$ cat config.mk
export PLATFORM = ihp-sg13g2
export DESIGN_NAME = sfp_port_bringup_sequencer
export DESIGN_NICKNAME = d
export VERILOG_FILES = /design/src/rtl/sfp_bringup_pkg.sv /design/src/rtl/us_tick_generator.sv /design/src/rtl/sfp_port_bringup_sequencer.sv
export SDC_FILE = /design/constraint.sdc
export NUM_CORES = 1
export LEC_CHECK = 0
export BUFFER_PORTS_ARGS = -buffer_cell sg13g2_buf_4
export CAP_MARGIN = 20
export CORE_AREA = 22 22 167 170
export CTS_CLUSTER_SIZE = 7
export DETAILED_ROUTE_END_ITERATION = 7
export DIE_AREA = 0 0 189 192
export PLACE_DENSITY_LB_ADDON = 0.15
export SLEW_MARGIN = 20
export SYNTH_ARGS = -nofsm -noshare
export SYNTH_HDL_FRONTEND = slang
export SYNTH_SLANG_ARGS = --single-unit
$ cat constraint.sdc
create_clock -name i_clock -period 2.22 [get_ports i_clock]
set_clock_uncertainty 0.05 [all_clocks]
set_input_delay 0.333 -clock i_clock [delete_from_list [all_inputs] [get_ports i_clock]]
set_output_delay 0.333 -clock i_clock [all_outputs]
set_load 0.02 [all_outputs]
$ cat src/rtl/sfp_bringup_pkg.sv
// Shared state encoding and elaboration helpers for the SFP port bring-up sequencer.
package sfp_bringup_pkg;

    typedef logic [2:0] port_state_t;

    localparam port_state_t StInit      = 3'd0;
    localparam port_state_t StAbsent    = 3'd1;
    localparam port_state_t StTxDisable = 3'd2;
    localparam port_state_t StXcvrReset = 3'd3;
    localparam port_state_t StXcvrWait  = 3'd4;
    localparam port_state_t StLinkWait  = 3'd5;
    localparam port_state_t StUp        = 3'd6;
    localparam port_state_t StFault     = 3'd7;

    localparam int unsigned RetryWidth = 4;

    function automatic int unsigned us_to_ticks(input int unsigned freq_hz);
        return freq_hz / 1_000_000;
    endfunction

    function automatic int unsigned timer_width(input int unsigned a, input int unsigned b,
                                                input int unsigned c, input int unsigned d);
        int unsigned m;
        m = a;
        if (b > m) m = b;
        if (c > m) m = c;
        if (d > m) m = d;
        return $clog2(m + 1);
    endfunction

endpackage

$ cat src/rtl/us_tick_generator.sv
// Free-running prescaler producing a single-cycle pulse once per microsecond.
module us_tick_generator
    import sfp_bringup_pkg::*;
#(
    parameter int unsigned CLOCK_FREQUENCY = 125_000_000
) (
    input  logic i_clock,
    input  logic i_reset,
    output logic o_tick
);
    localparam int unsigned Divide     = us_to_ticks(CLOCK_FREQUENCY);
    localparam int unsigned CountWidth = $clog2(Divide);

    logic [CountWidth-1:0] count_q;

    assign o_tick = (count_q == CountWidth'(Divide - 1));

    always_ff @(posedge i_clock) begin
        if (i_reset || o_tick) begin
            count_q <= '0;
        end else begin
            count_q <= count_q + CountWidth'(1);
        end
    end

endmodule

$ cat src/rtl/sfp_port_bringup_sequencer.sv
// Multi-port SFP bring-up supervisor: global power-up delay, shared 1 us tick, one FSM per port.
module sfp_port_bringup_sequencer
    import sfp_bringup_pkg::*;
#(
    parameter int unsigned NUM_PORTS         = 2,
    parameter int unsigned CLOCK_FREQUENCY   = 125_000_000,
    parameter int unsigned POWERUP_DELAY_US  = 20_000,
    parameter int unsigned TX_DISABLE_US     = 10,
    parameter int unsigned XCVR_RESET_US     = 1,
    parameter int unsigned LINK_TIMEOUT_US   = 100_000,
    parameter int unsigned FAULT_RETRY_LIMIT = 3
) (
    input  logic                 i_clock,
    input  logic                 i_reset,
    input  logic [NUM_PORTS-1:0] i_sfp_mod_prsnt_n,
    input  logic [NUM_PORTS-1:0] i_sfp_los,
    input  logic [NUM_PORTS-1:0] i_sfp_tx_fault,
    input  logic [NUM_PORTS-1:0] i_xcvr_ready,
    input  logic [NUM_PORTS-1:0] i_link_up,
    output logic [NUM_PORTS-1:0] o_sfp_tx_disable,
    output logic [NUM_PORTS-1:0] o_xcvr_reset,
    output logic [NUM_PORTS-1:0] o_port_up,
    output logic [NUM_PORTS-1:0] o_port_fault,
    output logic                 o_powerup_done
);
    localparam int unsigned TimerWidth =
        timer_width(POWERUP_DELAY_US, TX_DISABLE_US, XCVR_RESET_US, LINK_TIMEOUT_US);

    localparam logic [TimerWidth-1:0] PowerupLast     = TimerWidth'(POWERUP_DELAY_US - 1);
    localparam logic [TimerWidth-1:0] TxDisableLast   = TimerWidth'(TX_DISABLE_US - 1);
    localparam logic [TimerWidth-1:0] XcvrResetLast   = TimerWidth'(XCVR_RESET_US - 1);
    localparam logic [TimerWidth-1:0] LinkTimeoutLast = TimerWidth'(LINK_TIMEOUT_US - 1);
    localparam logic [RetryWidth-1:0] RetryLimit      = RetryWidth'(FAULT_RETRY_LIMIT);

    if (CLOCK_FREQUENCY % 1_000_000 != 0 || CLOCK_FREQUENCY < 2_000_000 ||
        NUM_PORTS < 1 || NUM_PORTS > 8 ||
        FAULT_RETRY_LIMIT < 1 || FAULT_RETRY_LIMIT > 15) begin : g_bad_params
        $error("sfp_port_bringup_sequencer: illegal parameter value");
    end

    logic us_tick;

    us_tick_generator #(
        .CLOCK_FREQUENCY(CLOCK_FREQUENCY)
    ) u_us_tick (
        .i_clock(i_clock),
        .i_reset(i_reset),
        .o_tick (us_tick)
    );

    // Global power-up delay; the done flag is sticky until reset.
    logic [TimerWidth-1:0] pwr_tmr_q;
    logic                  powerup_done_q;

    always_ff @(posedge i_clock) begin
        if (i_reset) begin
            pwr_tmr_q      <= '0;
            powerup_done_q <= 1'b0;
        end else if (us_tick && !powerup_done_q) begin
            if (pwr_tmr_q == PowerupLast) begin
                powerup_done_q <= 1'b1;
            end else begin
                pwr_tmr_q <= pwr_tmr_q + TimerWidth'(1);
            end
        end
    end

    assign o_powerup_done = powerup_done_q;

    logic [NUM_PORTS-1:0] prsnt_n_meta_q, prsnt_n_sync_q;
    logic [NUM_PORTS-1:0] los_meta_q, los_sync_q;
    logic [NUM_PORTS-1:0] fault_meta_q, fault_sync_q;

    always_ff @(posedge i_clock) begin
        if (i_reset) begin
            prsnt_n_meta_q <= '1;
            prsnt_n_sync_q <= '1;
            los_meta_q     <= '1;
            los_sync_q     <= '1;
            fault_meta_q   <= '0;
            fault_sync_q   <= '0;
        end else begin
            prsnt_n_meta_q <= i_sfp_mod_prsnt_n;
            prsnt_n_sync_q <= prsnt_n_meta_q;
            los_meta_q     <= i_sfp_los;
            los_sync_q     <= los_meta_q;
            fault_meta_q   <= i_sfp_tx_fault;
            fault_sync_q   <= fault_meta_q;
        end
    end

    for (genvar p = 0; p < NUM_PORTS; p++) begin : g_port
        port_state_t           state_q, state_d;
        logic [TimerWidth-1:0] tmr_q;
        logic [RetryWidth-1:0] retry_q, retry_d, retry_inc;
        logic                  present, los, tx_fault, ready, link;
        logic                  fault_window, link_timeout;
        logic                  tx_dis, xrst, up, flt;

        assign present      = ~prsnt_n_sync_q[p];
        assign los          = los_sync_q[p];
        assign tx_fault     = fault_sync_q[p];
        assign ready        = i_xcvr_ready[p];
        assign link         = i_link_up[p];
        assign retry_inc    = retry_q + RetryWidth'(1);
        assign link_timeout = us_tick && (tmr_q == LinkTimeoutLast);
        assign fault_window = (state_q == StXcvrReset) || (state_q == StXcvrWait) ||
                              (state_q == StLinkWait)  || (state_q == StUp);

        always_comb begin
            state_d = state_q;
            retry_d = (state_q == StAbsent) ? '0 : retry_q;
            if (state_q != StInit && state_q != StAbsent && !present) begin
                state_d = StAbsent;
            end else if (fault_window && tx_fault) begin
                retry_d = retry_inc;
                state_d = (retry_inc >= RetryLimit) ? StFault : StTxDisable;
            end else begin
                case (state_q)
                    StInit:      if (powerup_done_q) state_d = StAbsent;
                    StAbsent:    if (present) state_d = StTxDisable;
                    StTxDisable: if (us_tick && tmr_q == TxDisableLast) state_d = StXcvrReset;
                    StXcvrReset: if (us_tick && tmr_q == XcvrResetLast) state_d = StXcvrWait;
                    StXcvrWait: begin
                        if (ready)             state_d = StLinkWait;
                        else if (link_timeout) state_d = StXcvrReset;
                    end
                    StLinkWait: begin
                        if (link && !los)      state_d = StUp;
                        else if (link_timeout) state_d = StXcvrReset;
                    end
                    StUp: begin
                        if (!ready)            state_d = StXcvrWait;
                        else if (los || !link) state_d = StLinkWait;
                    end
                    default: ;
                endcase
            end
        end

        // Timer restarts on every state entry; it may wrap harmlessly in untimed states.
        always_ff @(posedge i_clock) begin
            if (i_reset) begin
                state_q <= StInit;
                tmr_q   <= '0;
                retry_q <= '0;
            end else begin
                state_q <= state_d;
                retry_q <= retry_d;
                if (state_d != state_q) begin
                    tmr_q <= '0;
                end else if (us_tick) begin
                    tmr_q <= tmr_q + TimerWidth'(1);
                end
            end
        end

        always_comb begin
            tx_dis = 1'b0;
            xrst   = 1'b0;
            up     = 1'b0;
            flt    = 1'b0;
            case (state_q)
                StInit, StAbsent, StTxDisable: begin
                    tx_dis = 1'b1;
                    xrst   = 1'b1;
                end
                StXcvrReset: xrst = 1'b1;
                StUp:        up   = 1'b1;
                StFault: begin
                    tx_dis = 1'b1;
                    xrst   = 1'b1;
                    flt    = 1'b1;
                end
                default: ;
            endcase
        end

        assign o_sfp_tx_disable[p] = tx_dis;
        assign o_xcvr_reset[p]     = xrst;
        assign o_port_up[p]        = up;
        assign o_port_fault[p]     = flt;
    end

endmodule

==> impl_metrics.json, run 1 <==
{
  "status": "finished, violations left",
  "violations": "max-fanout violations",
  "path_max_fanout": 8,
  "utilization": 0.5115,
  "metal4_length_um": 338,
  "grt_max_degree": 17,
  "synth_common_cells": "dfrbpq_1 (85), nor2_1 (70), nand2_1 (46)",
  "finalInstanceArea_sq_um": 10610,
  "switching_share": 0.1467,
  "cts_resized": 0,
  "yosysTopAreaCell": "dfrbpq_1",
  "fin_crit_sh": 0.9136,
  "synth-seq-cells": 85,
  "area_delta_synth_final_pct": 14.86,
  "preCtsSetupSlack_ns": 0.2294,
  "required_ns": 2.34,
  "setup_tns_ns": 0,
  "grt_first_pass_wirelength_um": 23350,
  "ys.warnings.count": 1,
  "power_density_nw_per_um2": 352.3,
  "cts_root_buffer": "buf_8",
  "first_pass_iters": 6,
  "nets": 688,
  "synth_area_leaders": "dfrbpq_1 (45%), xor2_1 (6.0%), nor2_1 (5.5%), xnor2_1 (3.8%), nand2_1 (3.6%)",
  "p_sw_mw": 0.5486,
  "slew_headroom": 0.8539,
  "drive_above_1_share": 0.1051,
  "rows": 38,
  "drc": 0,
  "p_int_mw": 3.191,
  "power_mw": 3.740,
  "seqPwrFrac": 0.557,
  "drtIter0Drc": 210,
  "postCtsSetupRepairBufs": 0,
  "critPathLaunchType": "register",
  "gp_congestion": 0.4833,
  "clock.fmax_ghz": 0.4930,
  "cts_hold_buf": 0,
  "wire_per_inst_um": 20.69,
  "n_fill_cell": 1188,
  "hp-class": "in2reg",
  "cts_tree": "built",
  "power_frac_clock": 0.425,
  "die_w_um": 189,
  "syn_inst": 578,
  "start_util": 0.4453,
  "arrival_ns": 2.15,
  "ys_seq_area_frac": 0.4506,
  "num_tap_cells": 0,
  "setup_violations": 0,
  "power.leakage_nw": 686.5,
  "min_period_ns": 2.028,
  "postRouteAntennaNets": 0,
  "path_class": "reg2reg",
  "clkSlewWorstSetupHoldPaths_ns": 0.03,
  "htree_num_levels": 4,
  "track_usage": 0.05427,
  "p_comb_frac": 0.018,
  "vias_per_cell": 5.683,
  "cap_violations": 0,
  "dpl.hpwl_um": 10690,
  "drt-metal2-wl_um": 8035,
  "synth_flop_cell": "dfrbpq_1",
  "die_h_um": 192,
  "rsz0062_at_grt": "false",
  "vias": 3893,
  "portBuffers": 20,
  "clkSinkCount": 85,
  "tightest_slew_ns": 0.3662,
  "antenna_found_initial": 0,
  "core_area_sq_um": 20750,
  "worst_slack_ns": 0.1918,
  "dieArea_sq_um": 36290,
  "place_area_sq_um": 9805,
  "worstSetupEndpointType": "register",
  "drt_wl_total_um": 14170,
  "hold_viol": 0,
  "ioPinCount": 21,
  "numCtsBuffers": 17,
  "drv_fanout": 1,
  "synth_top_area_share": 0.4506,
  "peakVddDrop_mv": 7.393,
  "synth.distinct_cells": 36,
  "insertion_delay_ns": 0.29,
  "antennaDiodeCount": 0,
  "drv_slew": 0,
  "metal3_length_um": 5798,
  "overflow": 0,
  "yosysMostFrequentCell": "dfrbpq_1",
  "clockBufferDepth": 2,
  "grt_pass1_vias": 3933,
  "synthesis.area_sq_um": 9241,
  "avgSynthCellArea_sq_um": 15.99
}
worst max-delay path, stage by stage (launching register included):
cell and delay [ns]:
dfrbpq_1 0.22, nand2b_1 0.25, nor4_1 0.23, a22oi_1 0.15, or4_1 0.25, mux2_1 0.15
nand4_1 0.31, buf_2 0.24, nor2_2 0.07
cell type report:
type / count / area [sq um] / share of cell area
clock buffers: 17 / 749.3 / 0.07060
clock inverters: 11 / 59.88 / 0.005641
tie cells: 85 / 616.9 / 0.05812
multi-input cells: 429 / 4487 / 0.4227
repair buffers: 41 / 444.5 / 0.04188
flip-flops and latches: 85 / 4164 / 0.3923
inverters: 17 / 92.53 / 0.008718
metal layers:
layer / share of wire / global-route usage / vias to the layer above
Metal1: - / - / 2147
Metal5: 0 / 0 / -
Metal4: 0.024 / 0.0008766 / 0
Metal3: 0.41 / 0.08036 / 65
Metal2: 0.57 / 0.1439 / 1681
final timing paths:
| path | cells past startpoint | slack [ns] | to | start |
|---|---|---|---|---|
| min reg2reg | 1 | 0.20 | fault_sync_q[1]$_SDFF_PP0_ | fault_meta_q[1]$_SDFF_PP0_ |
| max reg2reg | 8 | 0.19 | g_port[0].tmr_q[14]$_SDFFE_PP0P_ | u_us_tick.count_q[0]$_SDFF_PP0_ |
| max | 8 | 0.19 | g_port[0].tmr_q[14]$_SDFFE_PP0P_ | u_us_tick.count_q[0]$_SDFF_PP0_ |
| min | 2 | 0.14 | fault_meta_q[0]$_SDFF_PP0_ | i_sfp_tx_fault[0] |
per-stage QoR:
step                      instances  hold slack (ns)
after floorplan                 662           0.1964
after global placement          657           0.2004
after detailed placement        657           0.1981
after CTS                       685           0.1243
after global routing            685           0.1238
final                           685           0.1418
state kept, by name, indices dropped and copies added, names as in the netlist:
register	flops
g_port.tmr_q	34
pwr_tmr_q	17
g_port.retry_q	8
u_us_tick.count_q	7
g_port.state_q	6
fault_meta_q	2
fault_sync_q	2
los_meta_q	2
los_sync_q	2
prsnt_n_meta_q	2
prsnt_n_sync_q	2
o_powerup_done	1
cell usage in the layout (no fill, tap or decap), types with 21 or more instances in the layout:
cell type,Yosys,layout
nor2_1,70,70
nand4_1,25,25
nand2_1,46,46
inv_1,17,28
xor2_1,38,38
nand3_1,28,28
tiehi,1,85
dfrbpq_1,85,85
a21oi_1,21,21
xnor2_1,24,24
nor2_2,21,21
o21ai_1,23,23
power groups by stage:
stage               clock network (mW)  logic (mW)  registers (mW)
floorplan                            0      0.0539            2.10
global placement                     0      0.0652            2.10
detailed placement                   0      0.0655            2.10
CTS                               1.63      0.0658            2.08
global route                      1.68      0.0766            2.08
finish                            1.59      0.0672            2.08
logic make-up (layout without fill, tap and decap cells):
logic type	after synthesis	after routing	share of synthesized area
compound gates	59	59	0.06379
xor+xnor	62	62	0.09739
buf+inv	63	86	0.06303
flops	85	85	0.4506
mux	6	6	0.01178
other cells	1	85	0.0007854
simple gates	302	302	0.3126
Power figures use the tool's default switching activity.
==> run 2: changes to the inputs <==
CORE_AREA = 22 22 175 162   (was 22 22 167 170)
CTS_BUF_LIST = sg13g2_buf_2   (was unset)
DIE_AREA = 0 0 197 184   (was 0 0 189 192)
==> run 2 against run 1 <==
The run still ends with max-fanout violations unresolved; combinational power up 0.6%; core utilization down 2.9 points; power down 30%; sequential power about the same; critical path depth unchanged; die area down 0.11%; wire length about the same; final cell count down 0.15%; worst setup slack better by 0.0035 ns; critical path type unchanged; critical endpoint unchanged; largest cell class unchanged.
==> impl_metrics.json, run 2 (synthesized netlist as in run 1, its figures left out) <==
{
  "ioPinCount": 21,
  "finalNonFillerCells": 684,
  "status": "finished, violations left",
  "grt_max_degree": 17,
  "nets": 687,
  "setup_violations": 0,
  "cap_violations": 0,
  "hp-class": "in2reg",
  "tightest_slew_ns": 0.3449,
  "utilization": 0.4824,
  "cts_hold_buf": 0,
  "setup_tns_ns": 0,
  "required_ns": 2.39,
  "peakVddDrop_mv": 2.620,
  "path_max_fanout": 8,
  "p_sw_mw": 0.3936,
  "min_path_cells": 2,
  "postCtsSetupRepairBufs": 0,
  "area_delta_synth_final_pct": 8.443,
  "p_int_mw": 2.239,
  "rows": 36,
  "htree_num_levels": 4,
  "clock.fmax_ghz": 0.4939,
  "rsz0062_at_grt": "false",
  "drtIter0Drc": 163,
  "overflow": 0,
  "track_usage": 0.05525,
  "wire_per_inst_um": 20.72,
  "r2r.worst_path.cells": 8,
  "power_density_nw_per_um2": 262.8,
  "r2r-end": "g_port[0].tmr_q[14]$_SDFFE_PP0P_",
  "clkSlewWorstSetupHoldPaths_ns": 0.08,
  "vias_per_cell": 5.737,
  "first_pass_iters": 4,
  "hold_start": "i_reset",
  "drc": 0,
  "start_util": 0.4449,
  "num_tap_cells": 0,
  "arrival_ns": 2.19,
  "power_frac_clock": 0.193,
  "drv_slew": 0,
  "dieArea_sq_um": 36250,
  "gp_congestion": 0.4876,
  "die_h_um": 184,
  "core_area_sq_um": 20770,
  "worst_slack_ns": 0.1953,
  "grt_pass1_vias": 4023,
  "drv_fanout": 1,
  "place_area_sq_um": 9807,
  "critPathLaunchType": "register",
  "switching_share": 0.1494,
  "slew_headroom": 0.8624,
  "top_register": "g_port.tmr_q",
  "p_comb_frac": 0.026,
  "drt_wl_total_um": 14170,
  "finalInstanceArea_sq_um": 10020,
  "largest_reg_flops": 34,
  "n_fill_cell": 1252,
  "hold_end": "g_port[0].retry_q[0]$_SDFF_PP0_",
  "fin_crit_sh": 0.9120,
  "violations": "max-fanout violations",
  "clockBufferDepth": 2,
  "rrSetupSlack_ns": 0.20,
  "portBuffers": 20,
  "insertion_delay_ns": 0.36,
  "path_class": "reg2reg",
  "seqPwrFrac": 0.781,
  "drive_above_1_share": 0.1082,
  "cts_root_buffer": "buf_2",
  "place_inst": 656,
  "cts_resized": 0,
  "layout_common_cells": "dfrbpq_1 (85), tiehi (85), nor2_1 (70), nand2_1 (46), xor2_1 (38)",
  "antenna_found_initial": 0,
  "postRouteAntennaNets": 0,
  "dpl.hpwl_um": 10760,
  "numCtsBuffers": 17,
  "worstReg2RegStart": "u_us_tick.count_q[2]$_SDFF_PP0_",
  "power.leakage_nw": 701.0,
  "largest_registers": "g_port.tmr_q x34, pwr_tmr_q x17, g_port.retry_q x8",
  "min_period_ns": 2.025,
  "grt_first_pass_wirelength_um": 23550,
  "antennaDiodeCount": 0,
  "cts_tree": "built",
  "clkSinkCount": 85,
  "hold_viol": 0,
  "preCtsSetupSlack_ns": 0.2190,
  "vias": 3924,
  "worstSetupEndpointType": "register",
  "die_w_um": 197
}
[run 2: per-stage QoR]
step	power (mW)	hold slack, ns
2_1_floorplan	2.151	0.1964
3_3_place_gp	2.165	0.1990
3_5_place_dp	2.166	0.1999
4_1_cts	2.663	0.05355
5_1_grt	2.727	0.006600
6_report	2.634	0.08419
[run 2: worst max-delay path: stages (launching register included)]
cell      delay (ns)
dfrbpq_1        0.24
nand3b_1        0.26
nor4_1          0.24
a22oi_1         0.14
or4_1           0.25
mux2_1          0.15
nand4_1         0.30
buf_4           0.21
nor2_2          0.06
[run 2: final cells by class]
class / instances / area (sq um) / area share
inverter: 17 / 92.53 / 0.009234
clock inverter: 11 / 59.88 / 0.005975
multi-input combinational: 429 / 4487 / 0.4478
clock buffer: 17 / 154.2 / 0.01539
tie: 85 / 616.9 / 0.06156
sequential: 85 / 4164 / 0.4155
timing repair buffer: 40 / 446.3 / 0.04454
[run 2: power groups by stage]
stage                     registers [mW]  clock network, mW  logic [mW]
after floorplan                     2.10                  0      0.0539
after global placement              2.10                  0      0.0658
after detailed placement            2.10                  0      0.0664
after CTS                           2.05              0.543      0.0666
after global routing                2.05              0.601      0.0775
final                               2.06              0.509      0.0676
[run 2: per-layer routing]
layer / vias up / wire length [um] / global-route usage
Metal5: - / 24 / 0
Metal4: 2 / 416 / 0
Metal3: 77 / 6391 / 0.09322
Metal2: 1708 / 7337 / 0.1321
Metal1: 2137 / - / -
[run 2: worst max path at each step]
stage                                           from                          endpoint  cells past startpoint
global placement     u_us_tick.count_q[1]$_SDFF_PP0_  g_port[0].tmr_q[10]$_SDFFE_PP0P_                      8
floorplan           g_port[1].tmr_q[11]$_SDFFE_PP0P_  g_port[1].tmr_q[13]$_SDFFE_PP0P_                      9
detailed placement   u_us_tick.count_q[1]$_SDFF_PP0_  g_port[0].tmr_q[14]$_SDFFE_PP0P_                      8
finish               u_us_tick.count_q[2]$_SDFF_PP0_  g_port[0].tmr_q[14]$_SDFFE_PP0P_                      8
CTS                  u_us_tick.count_q[2]$_SDFF_PP0_   g_port[0].tmr_q[6]$_SDFFE_PP0P_                      8
global route         u_us_tick.count_q[5]$_SDFF_PP0_  g_port[1].tmr_q[11]$_SDFFE_PP0P_                      8
==> run 3: changes to the inputs <==
--- a/config.mk
+++ b/config.mk
@@ -15,2 +15,3 @@
 export PLACE_DENSITY_LB_ADDON = 0.15
+export RECOVER_POWER = 50
 export SLEW_MARGIN = 20
--- a/constraint.sdc
+++ b/constraint.sdc
@@ -4,2 +4,2 @@
 set_output_delay 0.333 -clock i_clock [all_outputs]
-set_load 0.02 [all_outputs]
+set_load 0.05 [all_outputs]
==> run 3 against run 2 <==
The run still ends with max-fanout violations unresolved; fmax about the same; global-route usage unchanged; die area unchanged; count of clock-buffer cells in the layout unchanged; flip-flop and latch count unchanged; final cell count unchanged; combinational power decreased by 0.9%; critical path type unchanged; largest cell class unchanged; largest power group unchanged.
==> impl_metrics.json, run 3 (synthesized netlist as in run 1, its figures left out) <==
{
  "arrival_ns": 2.20,
  "vias": 3913,
  "grt_max_degree": 17,
  "postRouteAntennaNets": 0,
  "critPathLaunchType": "register",
  "setup_tns_ns": 0,
  "place_area_sq_um": 9807,
  "ioPinCount": 21,
  "drv_slew": 0,
  "multi_input_area_sq_um": 4454,
  "min_path_cells": 2,
  "core_area_sq_um": 20770,
  "r2r.worst_path.cells": 8,
  "rows": 36,
  "antennaDiodeCount": 0,
  "antenna_found_initial": 0,
  "cp_top_family": "simple AND/OR/NAND/NOR gates",
  "required_ns": 2.39,
  "area_delta_synth_final_pct": 7.383,
  "die_w_um": 197,
  "finalInstanceArea_sq_um": 9923,
  "vias_per_cell": 5.721,
  "worstReg2RegStart": "u_us_tick.count_q[2]$_SDFF_PP0_",
  "min_period_ns": 2.025,
  "die_h_um": 184,
  "clock.fmax_ghz": 0.4939,
  "p_comb_frac": 0.025,
  "fin_crit_sh": 0.9121,
  "largest_registers": "g_port.tmr_q x34, pwr_tmr_q x17, g_port.retry_q x8",
  "path_max_fanout": 8,
  "htree_num_levels": 4,
  "tightest_slew_ns": 0.3470,
  "track_usage": 0.05525,
  "insertion_delay_ns": 0.36,
  "drive_above_1_share": 0.09064,
  "cts_root_buffer": "buf_2",
  "cts_resized": 0,
  "num_tap_cells": 0,
  "start_util": 0.4449,
  "critPathLaunch": "u_us_tick.count_q[2]$_SDFF_PP0_",
  "worstSetupEndpointType": "register",
  "drt_wl_total_um": 14160,
  "switching_share": 0.1505,
  "portBuffers": 20,
  "gp_congestion": 0.4876,
  "power_frac_clock": 0.194,
  "top_register": "g_port.tmr_q",
  "clockBufferDepth": 2,
  "p_int_mw": 2.238,
  "drv_fanout": 1,
  "r2r-end": "g_port[0].tmr_q[14]$_SDFFE_PP0P_",
  "drc": 0,
  "cp_num_cells": 8,
  "power_density_nw_per_um2": 265.6,
  "fin_hold_ws_ns": 0.08582,
  "cap_violations": 0,
  "numCtsBuffers": 17,
  "violations": "max-fanout violations",
  "power.leakage_nw": 704.5,
  "slew_headroom": 0.8616,
  "first_pass_iters": 4,
  "crit_path_top_delay_cell": "or3_1",
  "hp-class": "in2reg",
  "setup_violations": 0,
  "rsz0062_at_grt": "false",
  "critPathMaxStageDelay_ns": 0.31,
  "p_sw_mw": 0.3968,
  "overflow": 0,
  "cts_hold_buf": 0,
  "crit_buf_inv": 1,
  "postCtsSetupRepairBufs": 0,
  "peakVddDrop_mv": 2.621,
  "dieArea_sq_um": 36250,
  "drtIter0Drc": 164,
  "hold_viol": 0,
  "endpoint": "g_port[0].tmr_q[14]$_SDFFE_PP0P_",
  "crit_path_cell_trace": "nand3b_1, or3_1, nor4_1, or4_1, mux2_1, nand4_1, buf_4, nor2_2",
  "seqPwrFrac": 0.780,
  "wire_per_inst_um": 20.70,
  "layout_common_cells": "dfrbpq_1 (85), tiehi (85), nor2_1 (70), nand2_1 (46), xor2_1 (38)",
  "clkSlewWorstSetupHoldPaths_ns": 0.08,
  "clkSinkCount": 85,
  "grt_first_pass_wirelength_um": 23550,
  "grt_pass1_vias": 4023,
  "path_class": "reg2reg",
  "n_fill_cell": 1260,
  "dpl.hpwl_um": 10760,
  "cts_tree": "built",
  "ff_latch_area_sq_um": 4164,
  "rrSetupSlack_ns": 0.20,
  "largest_reg_flops": 34,
  "status": "finished, violations left",
  "nets": 687
}
## run 3: cell types whose count changed in the layout (fill, tap and decap cells not counted)
| cell | change |
|---|---|
| buf_4 | -9 |
| buf_1 | +9 |
| nor4_2 | -3 |
| nor4_1 | +3 |
## run 3: how the worst min path moves through the flow
stage                                            endpoint                        from  slack, ns
final                          fault_meta_q[1]$_SDFF_PP0_           i_sfp_tx_fault[1]       0.09
after global routing           fault_meta_q[1]$_SDFF_PP0_           i_sfp_tx_fault[1]      0.007
after CTS                 g_port[0].retry_q[0]$_SDFF_PP0_                     i_reset       0.05
after detailed placement       fault_sync_q[1]$_SDFF_PP0_  fault_meta_q[1]$_SDFF_PP0_       0.20
after global placement         fault_sync_q[1]$_SDFF_PP0_  fault_meta_q[1]$_SDFF_PP0_       0.20
after floorplan                fault_sync_q[0]$_SDFF_PP0_  fault_meta_q[0]$_SDFF_PP0_       0.20
## run 3: metal layers
metal,global-route usage,vias up,routed length [um]
Metal3,0.09322,62,6448
Metal5,0,-,6
Metal4,0,2,276
Metal1,-,2136,-
Metal2,0.1321,1713,7427
## run 3: area by class of cell
class,count,area share
multi-input cells,429,0.4489
flip-flops and latches,85,0.4196
tie cells,85,0.06217
repair buffers,40,0.03840
clock buffers,17,0.01554
inverters,17,0.009325
clock inverters,11,0.006034
## run 3: worst register-to-register path: stages, from the launching register on
cell and delay [ns]:
dfrbpq_1 0.24, nand3b_1 0.25, or3_1 0.31, nor4_1 0.20
or4_1 0.17, mux2_1 0.11, nand4_1 0.30, buf_4 0.21
nor2_2 0.07
## run 3: stage by stage
| stage | utilization | instances | worst slack, ns | power [mW] |
|---|---|---|---|---|
| 6_report | 0.4777 | 684 | 0.1952 | 2.636 |
| 3_5_place_dp | 0.4721 | 656 | 0.2190 | 2.166 |
| 3_3_place_gp | 0.4721 | 656 | 0.2391 | 2.165 |
| 2_1_floorplan | - | 662 | 0.6118 | 2.151 |
| 5_1_grt | 0.4777 | 684 | 0.01976 | 2.727 |
| 4_1_cts | 0.4824 | 684 | 0.1795 | 2.663 |
## run 3: power groups by stage
stage / combinational (mW) / sequential, mW / clock, mW
3_5_place_dp: 0.0664 / 2.10 / 0
4_1_cts: 0.0666 / 2.05 / 0.543
2_1_floorplan: 0.0539 / 2.10 / 0
6_report: 0.0670 / 2.06 / 0.512
5_1_grt: 0.0769 / 2.05 / 0.601
3_3_place_gp: 0.0658 / 2.10 / 0
